$ cat config.mk
export PLATFORM = ihp-sg13g2
export DESIGN_NAME = sdram_init_seq
export DESIGN_NICKNAME = d
export VERILOG_FILES = /design/src/rtl/sdram_init_pkg.sv /design/src/rtl/sdram_wait_cnt.sv /design/src/rtl/sdram_init_seq.sv
export SDC_FILE = /design/constraint.sdc
export NUM_CORES = 1
export LEC_CHECK = 0
export ABC_AREA = 1
export BUFFER_PORTS_ARGS = -buffer_cell sg13g2_buf_2
export CORE_ASPECT_RATIO = 0.7
export CORE_MARGIN = 20
export CORE_UTILIZATION = 50
export DETAILED_ROUTE_END_ITERATION = 12
export PLACE_DENSITY_LB_ADDON = 0.3
export SLEW_MARGIN = 40
export SYNTH_ARGS = -nofsm -noshare
export SYNTH_HDL_FRONTEND = slang
export SYNTH_SLANG_ARGS = --single-unit
$ cat constraint.sdc
create_clock -name clk -period 5.2 [get_ports clk]
set_clock_uncertainty 0.2 [all_clocks]
set_input_delay 0.78 -clock clk [delete_from_list [all_inputs] [get_ports clk]]
set_output_delay 0.78 -clock clk [all_outputs]
set_load 0.02 [all_outputs]
$ cat src/rtl/sdram_init_pkg.sv
// Shared types and constants for the SDRAM power-up initialization sequencer.
package sdram_init_pkg;

  // Sequencer states; every command state lasts exactly one cycle.
  typedef enum logic [2:0] {
    ST_PWR_WAIT,
    ST_PRECHARGE,
    ST_TRP_WAIT,
    ST_AREF,
    ST_TRFC_WAIT,
    ST_LMR,
    ST_TMRD_WAIT,
    ST_DONE
  } state_e;

  // SDRAM commands as {cs_n, ras_n, cas_n, we_n}
  localparam logic [3:0] CMD_DESELECT  = 4'b1111;
  localparam logic [3:0] CMD_NOP       = 4'b0111;
  localparam logic [3:0] CMD_PRECHARGE = 4'b0010;
  localparam logic [3:0] CMD_AREF      = 4'b0001;
  localparam logic [3:0] CMD_LMR       = 4'b0000;

  // Default timing, in clk cycles
  localparam int DEF_POWERUP_CYCLES = 10000;
  localparam int DEF_TRP            = 2;
  localparam int DEF_TRFC           = 7;
  localparam int DEF_TMRD           = 2;
  localparam int DEF_NUM_REFRESH    = 8;

  localparam logic [2:0] CL_SAFE = 3'b011;

  // Only CL=2 and CL=3 are supported by the attached device family.
  function automatic logic cl_legal(input logic [2:0] cl);
    return (cl == 3'b010) || (cl == 3'b011);
  endfunction

  // Mode word actually loaded: an unsupported CAS latency is replaced by CL=3.
  function automatic logic [12:0] fix_mode(input logic [12:0] mode);
    logic [12:0] fixed;
    fixed = mode;
    if (!cl_legal(mode[6:4])) fixed[6:4] = CL_SAFE;
    return fixed;
  endfunction

endpackage

$ cat src/rtl/sdram_wait_cnt.sv
// Shared wait down-counter: load N-1 on state entry, stops at zero.
module sdram_wait_cnt #(
  parameter int W = 16
) (
  input  logic         clk,
  input  logic         rst,
  input  logic         load_i,
  input  logic [W-1:0] val_i,
  output logic         zero_o
);

  logic [W-1:0] cnt_q;

  // Load has priority; otherwise count down and hold at zero.
  always_ff @(posedge clk) begin
    if (rst) begin
      cnt_q <= '0;
    end else if (load_i) begin
      cnt_q <= val_i;
    end else if (cnt_q != '0) begin
      cnt_q <= cnt_q - W'(1);
    end
  end

  assign zero_o = (cnt_q == '0);

endmodule

$ cat src/rtl/sdram_init_seq.sv
// SDRAM power-up initialization: NOP wait, PRECHARGE ALL, N x AUTO REFRESH,
// LOAD MODE, then DONE. All outputs are registered.
//
// state        | meaning
// PWR_WAIT     | NOP with cke=1 for POWERUP_CYCLES after reset release
// PRECHARGE    | one-cycle PRECHARGE ALL (addr[10]=1)
// TRP_WAIT     | NOP gap after PRECHARGE
// AREF         | one-cycle AUTO REFRESH
// TRFC_WAIT    | NOP gap after AUTO REFRESH
// LMR          | one-cycle LOAD MODE with the (sanitised) mode word
// TMRD_WAIT    | NOP gap after LOAD MODE
// DONE         | NOP, init_done=1, reinit restarts from PRECHARGE
module sdram_init_seq
  import sdram_init_pkg::*;
#(
  parameter int POWERUP_CYCLES = DEF_POWERUP_CYCLES,
  parameter int TRP            = DEF_TRP,
  parameter int TRFC           = DEF_TRFC,
  parameter int TMRD           = DEF_TMRD,
  parameter int NUM_REFRESH    = DEF_NUM_REFRESH
) (
  input  logic        clk,
  input  logic        rst,
  input  logic [12:0] cfg_mode_reg,
  input  logic        reinit,
  output logic        sdr_cke,
  output logic        sdr_cs_n,
  output logic        sdr_ras_n,
  output logic        sdr_cas_n,
  output logic        sdr_we_n,
  output logic [12:0] sdr_addr,
  output logic [1:0]  sdr_ba,
  output logic        init_done,
  output logic        cfg_err
);

  // A wait state of N cycles loads N-1; the gap after a command of spacing T
  // is T-1 cycles long, hence T-2.
  localparam logic [15:0] PWR_LOAD  = 16'(POWERUP_CYCLES - 1);
  localparam logic [15:0] TRP_LOAD  = 16'(TRP - 2);
  localparam logic [15:0] TRFC_LOAD = 16'(TRFC - 2);
  localparam logic [15:0] TMRD_LOAD = 16'(TMRD - 2);
  localparam logic [3:0]  REF_LOAD  = 4'(NUM_REFRESH);

  state_e      state_q, state_d;
  logic        start_q, start_d;
  logic [3:0]  ref_q, ref_d;
  logic [3:0]  cmd_q, cmd_d;
  logic [12:0] addr_q, addr_d;
  logic [1:0]  ba_q, ba_d;
  logic        done_q, done_d;
  logic        err_q, err_d;
  logic        cke_q;

  logic        cnt_load;
  logic [15:0] cnt_val;
  logic        cnt_zero;

  sdram_wait_cnt #(.W(16)) u_wait_cnt (
    .clk    (clk),
    .rst    (rst),
    .load_i (cnt_load),
    .val_i  (cnt_val),
    .zero_o (cnt_zero)
  );

  // Next state, wait-counter loads, and next-cycle outputs decoded from state_d.
  always_comb begin
    state_d  = state_q;
    start_d  = 1'b0;
    ref_d    = ref_q;
    err_d    = err_q;
    cmd_d    = CMD_NOP;
    addr_d   = '0;
    ba_d     = '0;
    done_d   = 1'b0;
    cnt_load = 1'b0;
    cnt_val  = '0;

    // start_q marks the first cycle out of reset: that edge is PWR_WAIT entry.
    if (start_q) begin
      state_d  = ST_PWR_WAIT;
      cnt_load = 1'b1;
      cnt_val  = PWR_LOAD;
    end else begin
      unique case (state_q)
        ST_PWR_WAIT:  if (cnt_zero) state_d = ST_PRECHARGE;
        ST_PRECHARGE: begin
          state_d  = ST_TRP_WAIT;
          cnt_load = 1'b1;
          cnt_val  = TRP_LOAD;
        end
        ST_TRP_WAIT:  if (cnt_zero) state_d = ST_AREF;
        ST_AREF: begin
          state_d  = ST_TRFC_WAIT;
          cnt_load = 1'b1;
          cnt_val  = TRFC_LOAD;
        end
        ST_TRFC_WAIT: if (cnt_zero) state_d = (ref_q == 4'd0) ? ST_LMR : ST_AREF;
        ST_LMR: begin
          state_d  = ST_TMRD_WAIT;
          cnt_load = 1'b1;
          cnt_val  = TMRD_LOAD;
        end
        ST_TMRD_WAIT: if (cnt_zero) state_d = ST_DONE;
        ST_DONE:      if (reinit) state_d = ST_PRECHARGE;
        default:      state_d = ST_PWR_WAIT;
      endcase
    end

    unique case (state_d)
      ST_PRECHARGE: begin
        cmd_d      = CMD_PRECHARGE;
        addr_d[10] = 1'b1;
        ref_d      = REF_LOAD;
      end
      ST_AREF: begin
        cmd_d = CMD_AREF;
        ref_d = ref_q - 4'd1;
      end
      ST_LMR: begin
        cmd_d  = CMD_LMR;
        addr_d = fix_mode(cfg_mode_reg);
        if (!cl_legal(cfg_mode_reg[6:4])) err_d = 1'b1;
      end
      ST_DONE: done_d = 1'b1;
      default: cmd_d = CMD_NOP;
    endcase
  end

  // FSM and output registers; reset forces DESELECT with the clock disabled.
  always_ff @(posedge clk) begin
    if (rst) begin
      state_q <= ST_PWR_WAIT;
      start_q <= 1'b1;
      ref_q   <= '0;
      cmd_q   <= CMD_DESELECT;
      cke_q   <= 1'b0;
      addr_q  <= '0;
      ba_q    <= '0;
      done_q  <= 1'b0;
      err_q   <= 1'b0;
    end else begin
      state_q <= state_d;
      start_q <= start_d;
      ref_q   <= ref_d;
      cmd_q   <= cmd_d;
      cke_q   <= 1'b1;
      addr_q  <= addr_d;
      ba_q    <= ba_d;
      done_q  <= done_d;
      err_q   <= err_d;
    end
  end

  assign {sdr_cs_n, sdr_ras_n, sdr_cas_n, sdr_we_n} = cmd_q;
  assign sdr_cke   = cke_q;
  assign sdr_addr  = addr_q;
  assign sdr_ba    = ba_q;
  assign init_done = done_q;
  assign cfg_err   = err_q;

endmodule

==> results of run 1 <==
==> routing by layer <==
layer / up-vias / global-route usage / wire, microns
Metal1: 829 / - / -
Metal5: - / 0 / 32
Metal4: 4 / 0 / 31
Metal3: 10 / 0.0844 / 2290
Metal2: 568 / 0.144 / 3370
==> state kept, by name (all words and copies together) (netlist names) <==
signal and count:
ref_q 4, sdr_addr 13, init_done 1, start_q 1, cfg_err 1, cmd_q 4
state_q 3, sdr_cke 1, u_wait_cnt.cnt_q 16
==> final timing paths <==
kind                               startpoint                     end  slack [ns]  depth (start not counted)
max          u_wait_cnt.cnt_q[0]$_SDFFE_PP0P_  sdr_addr[1]$_SDFF_PP0_        2.95                         11
min                      cfg_err$_SDFFE_PP0P_    cfg_err$_SDFFE_PP0P_         0.1                          2
max reg2reg  u_wait_cnt.cnt_q[0]$_SDFFE_PP0P_  sdr_addr[1]$_SDFF_PP0_        2.95                         11
min reg2reg              cfg_err$_SDFFE_PP0P_    cfg_err$_SDFFE_PP0P_         0.1                          2
==> placed cells by master (no fill, tap or decap), types with 2 or more instances in the layout <==
cell,n
a21o_1,2
o21ai_1,12
nand2_1,23
nor3_1,10
xnor2_1,5
nor2_2,4
buf_2,35
xor2_1,2
tiehi,44
nand2_2,2
buf_1,2
a21oi_1,21
tielo,3
nor2b_2,2
buf_4,9
nor2_1,20
inv_1,39
nor2b_1,10
dfrbpq_1,44
nand3_1,7
==> cell families (layout without fill, tap and decap cells) <==
| family | count (synthesis) | after routing | share of synthesized area |
|---|---|---|---|
| other cells | 2 | 47 | 0.00410 |
| compound gates | 35 | 35 | 0.0918 |
| flops | 44 | 44 | 0.610 |
| buf+inv | 39 | 85 | 0.0667 |
| simple gates | 83 | 83 | 0.199 |
| xor+xnor | 7 | 7 | 0.0287 |
==> final cells by class <==
| cell class | instances | area [sq um] |
|---|---|---|
| Sequential cell | 44 | 2160 |
| Fill cell | 317 | 2140 |
| Multi-Input combinational cell | 125 | 1130 |
| Tie cell | 47 | 341 |
| Timing Repair Buffer | 37 | 332 |
| Inverter | 35 | 191 |
| Clock buffer | 9 | 131 |
| Clock inverter | 4 | 21.8 |
==> worst max-delay path: stages (launching register included) <==
cell	delay [ns]
dfrbpq_1	0.20
nor2_2	0.10
nand3_1	0.21
nor2_2	0.18
nand4_1	0.21
nor3_2	0.16
nand3_1	0.13
o21ai_1	0.30
nor2_2	0.12
nand2_2	0.07
buf_1	0.18
nor2b_1	0.08
==> power breakdown <==
| group | internal, mW | total (mW) | switching [mW] |
|---|---|---|---|
| Clock | 0.0658 | 0.136 | 0.0702 |
| Combinational | 0.0142 | 0.0374 | 0.0232 |
| Sequential | 0.463 | 0.466 | 0.00349 |
| Total | 0.543 | 0.640 | 0.0969 |
==> per-stage QoR <==
step           hold slack [ns]  instances
6_report                0.0974        301
5_1_grt                  0.136        301
4_1_cts                  0.109        301
3_5_place_dp            0.0964        288
3_3_place_gp            0.0920        288
2_1_floorplan           0.0834        255
==> flow_summary_export.csv, run 1 <==
group,metric,value,unit
outcome,status,"completed",
sta,post-route-period-util,0.433,
logic_synthesis,yosysWarningCount,1,
clock_tree,cts-htree-levels,3,
critical_path,startpoint_type,"flip-flop",
logic_synthesis,synth_commonest_cells,"dfrbpq_1, inv_1, nand2_1",
min_path,hold_class,"reg2reg",
routing,drt-total-wl,5730,microns
power,p_per_area,149,nW/um^2
clock_tree,postCtsSetupRepairBufs,0,
logic_synthesis,synth_most_common_cell,"dfrbpq_1",
logic_synthesis,synth_area_leaders,"dfrbpq_1, inv_1, a21oi_1",
layout,fin_nets,315,
clock_tree,cts_tree,"built",
logic_synthesis,yosysUniqueCellTypes,24,
sta,relSlewSlack,0.876,
routing,via_per_inst,4.69,
logic_synthesis,ys.flop_type,"dfrbpq_1",
grt,antenna_found_initial,0,
critical_path,critPathKind,"reg2reg",
grt,grt_max_degree,9,
clock_tree,cts_hold_buf,0,
critical_path,cp.arrival,2.15,ns
clock_tree,post_cts_resize_count,0,
sta,hold_viol,0,
placed_design,detailed_place_hpwl,4700,microns
die,die_w,141,microns
layout,drive_gt1_frac,0.176,
sta,slew_violations,0,
critical_path,crit_required,5.10,ns
routing,drt-initial-drc-count,50,
placed_design,place.gp.congestion,0.488,
grt,grt_pass1_wl,9220,microns
clock_tree,insertion_delay,0.22,ns
die,core_area,6450,sq um
routing,drc,0,
flow_run,max_cap_violations,0,
logic_synthesis,yosysTopAreaCellShare,0.610,
routing,drt.antenna.violating_nets,0,
critical_path,cp_max_fo,8,
clock_tree,cts.path.max_buffers,2,
logic_synthesis,netlist_instances,210,
placed_design,numPortBuffers,35,
sta,rsz0062_at_grt,"no",
grt,track_usage,0.0554,
routing,dr.pass1.iters,4,
clock_tree,clk_pin_slew,0.04,ns
power,irDropWorstVdd,992,uV
sta,fin_ws,2.95,ns
clock_tree,cts_buffers,9,
layout,stdcell_area,4300,sq um
logic_synthesis,ys_ff_latch,44,
sta,worst_pin_slew,0.311,ns
routing,wire_per_inst,19.0,microns
die,die_area,15500,sq um
routing,vias,1411,
logic_synthesis,syn_area,3540,sq um
die,tap_cells,0,
power,leakagePower,154,nW
layout,final_core_util,0.667,
power,fin_total_pwr,0.640,mW
clock_tree,clock-root-buffer,"buf_4",
sta,fanout_violations,0,
die,start_util,0.549,
placed_design,post-place-ws,2.97,ns
die,io_pins,38,
logic_synthesis,synth_area_leader_cell,"dfrbpq_1",
layout,diodes,0,
clock_tree,cts_sinks,44,
logic_synthesis,synth-seq-area-share,0.610,
grt,grt_overflow,0,
critical_path,crit_path_end_kind,"flip-flop",
sta,min_period,2.25,ns
placed_design,place_area,4150,sq um
layout,syn_to_final_growth,21.7,%
die,num_rows,17,
sta,fmax,0.444,GHz
sta,tns,0,ns
sta,setup_viol,0,
grt,grt_pass1_vias,1489,
logic_synthesis,syn_area_per_cell,16.8,sq um
die,die_y,110,microns
Note: power is estimated with default switching activity, not from simulation.
==> inputs of run 2 (changes only) <==
- CORE_UTILIZATION: 50 -> 49
- clock period: 5.2 -> 2 ns (I/O delays scaled with it)
==> flow_summary_export.csv, run 2 (synthesis gave the netlist of run 1 again) <==
group,metric,value,unit
layout,top_register,"u_wait_cnt.cnt_q",
layout,final_cell_mix,"dfrbpq_1, tiehi, inv_1",
power,leakagePower,171,nW
critical_path,cp.arrival,1.76,ns
clock_tree,cts_buffers,9,
clock_tree,insertion_delay,0.23,ns
sta,worst_pin_slew,0.295,ns
critical_path,timing.rr.end,"ref_q[3]$_SDFFE_PP0P_",
sta,fanout_violations,0,
power,p_sw_frac,0.157,
sta,min_period,1.85,ns
flow_run,max_cap_violations,0,
placed_design,numPortBuffers,35,
routing,via_per_inst,4.78,
routing,wl_metal3,2460,microns
power,p_sw,0.265,mW
routing,metal4_length,147,microns
die,core_area,6890,sq um
clock_tree,clk_pin_slew,0.04,ns
die,num_rows,18,
layout,stdcell_area,4460,sq um
layout,largest_register_ffs,16,
sta,relSlewSlack,0.883,
critical_path,crit_path_end_kind,"flip-flop",
power,fin_total_pwr,1.68,mW
layout,drive_gt1_frac,0.176,
min_path,hold_class,"in2reg",
layout,fin_nets,333,
layout,diodes,0,
die,start_util,0.513,
grt,grt_pass1_vias,1549,
critical_path,startpoint_type,"flip-flop",
placed_design,place.gp.congestion,0.484,
layout,syn_to_final_growth,26.2,%
power,p_comb_frac,0.064,
layout,fillers,357,
critical_path,reg2reg_depth,12,
grt,grt_max_degree,9,
power,p_seq_frac,0.721,
critical_path,crit_chain,"nor2_2, nand3_1, nor2_2, nand4_1, nor3_2, nand3_1, nand2_1, nand2_2, nor2_2, buf_1, o21ai_1, nor2_1",
critical_path,cp_max_fo,6,
grt,grt_overflow,0,
critical_path,cp_slowest_cell,"dfrbpq_1",
grt,grt.metal2_usage,0.152,
die,io_pins,38,
clock_tree,cts_tree,"built",
outcome,status,"completed",
routing,drt-initial-drc-count,72,
sta,fmax,0.540,GHz
critical_path,ff2ff_setup_slack,0.15,ns
clock_tree,clock-root-buffer,"buf_4",
routing,dr.pass1.iters,4,
critical_path,crit_required,1.91,ns
grt,track_usage,0.0562,
grt,gr-max-usage-layer,"Metal2",
sta,tns,0,ns
placed_design,place_area,4180,sq um
layout,regArea,2160,sq um
routing,wl_metal2,3540,microns
sta,post-route-period-util,0.927,
placed_design,detailed_place_hpwl,4820,microns
routing,vias,1525,
grt,grt_use_metal4,0,
layout,final_core_util,0.648,
clock_tree,cts.path.max_buffers,2,
routing,wire_per_inst,19.3,microns
routing,drc,0,
critical_path,cp_slowest_stage_delay,0.20,ns
power,p_per_area,377,nW/um^2
die,die_area,15700,sq um
die,die_w,142,microns
min_path,whs_path_depth,2,
die,die_y,111,microns
clock_tree,cts_sinks,44,
layout,multi_input_area,1130,sq um
grt,grt_pass1_wl,9510,microns
sta,setup_viol,0,
power,irDropWorstVdd,2940,uV
routing,drt-total-wl,6150,microns
grt,grt.metal3_usage,0.0819,
grt,antenna_found_initial,0,
min_path,worstHoldEndpoint,"sdr_addr[0]$_SDFF_PP0_",
sta,hold_viol,0,
routing,drt.antenna.violating_nets,0,
sta,slew_violations,0,
critical_path,r2r-start,"u_wait_cnt.cnt_q[0]$_SDFFE_PP0P_",
critical_path,critPathKind,"reg2reg",
power,clkPwrFrac,0.215,
die,tap_cells,0,
min_path,holdCritStartpoint,"cfg_mode_reg[0]",
clock_tree,cts-htree-levels,3,
power,internal-power,1.42,mW
critical_path,cpMostUsedCell,"nor2_2",
run 2: area by class of cell:
class,count,area share
Inverter,35,0.0431
Timing Repair Buffer,55,0.109
Sequential cell,44,0.483
Tie cell,47,0.0764
Clock buffer,9,0.0293
Clock inverter,4,0.00488
Multi-Input combinational cell,125,0.254
run 2: layer usage:
metal | part of all wire | up-vias
Metal1 | - | 866
Metal2 | 0.58 | 631
Metal3 | 0.40 | 28
Metal4 | 0.024 | 0
Metal5 | 0 | -
run 2: worst max path at each step:
| stage | startpoint | cells after the start | end |
|---|---|---|---|
| 5_1_grt | u_wait_cnt.cnt_q[1]$_SDFFE_PP0P_ | 12 | sdr_addr[8]$_SDFF_PP0_ |
| 3_5_place_dp | u_wait_cnt.cnt_q[0]$_SDFFE_PP0P_ | 11 | sdr_addr[8]$_SDFF_PP0_ |
| 2_1_floorplan | u_wait_cnt.cnt_q[0]$_SDFFE_PP0P_ | 11 | sdr_addr[0]$_SDFF_PP0_ |
| 4_1_cts | u_wait_cnt.cnt_q[0]$_SDFFE_PP0P_ | 12 | sdr_addr[8]$_SDFF_PP0_ |
| 3_3_place_gp | u_wait_cnt.cnt_q[0]$_SDFFE_PP0P_ | 12 | sdr_addr[8]$_SDFF_PP0_ |
| 6_report | u_wait_cnt.cnt_q[0]$_SDFFE_PP0P_ | 12 | ref_q[3]$_SDFFE_PP0P_ |
run 2: timing repair:
action / 4_1_cts / 5_1_grt
pin swaps: 1 / 6
hold endpoints to repair: 0 / 2
resized for setup: 0 / 4
endpoints found under the setup margin: 4 / 13
hold buffers: 0 / 2
setup buffers: 2 / 10
run 2: power by group through the flow:
stage	Clock, mW	Combinational [mW]	Sequential (mW)
3_5_place_dp	0	0.0974	1.23
4_1_cts	0.375	0.0990	1.21
2_1_floorplan	0	0.0674	1.23
5_1_grt	0.406	0.121	1.21
6_report	0.362	0.108	1.21
3_3_place_gp	0	0.0964	1.23
run 2: critical path: cells and delay by family, from the launching register on:
kind | cells | cell delay, ns
AND/OR/NAND/NOR | 10 | 1.19
buffers and inverters | 1 | 0.11
AO/OA/AOI/OAI | 1 | 0.05
flip-flops | 1 | 0.20
run 2: per-stage QoR:
stage,setup WS [ns],instances,hold WS (ns)
final,0.147,319,0.0225
after global routing,-0.0117,319,0.000476
after CTS,0.0142,307,0.00420
after detailed placement,-0.00767,292,0.109
after global placement,0.185,292,0.0906
after floorplan,0.203,255,0.0834
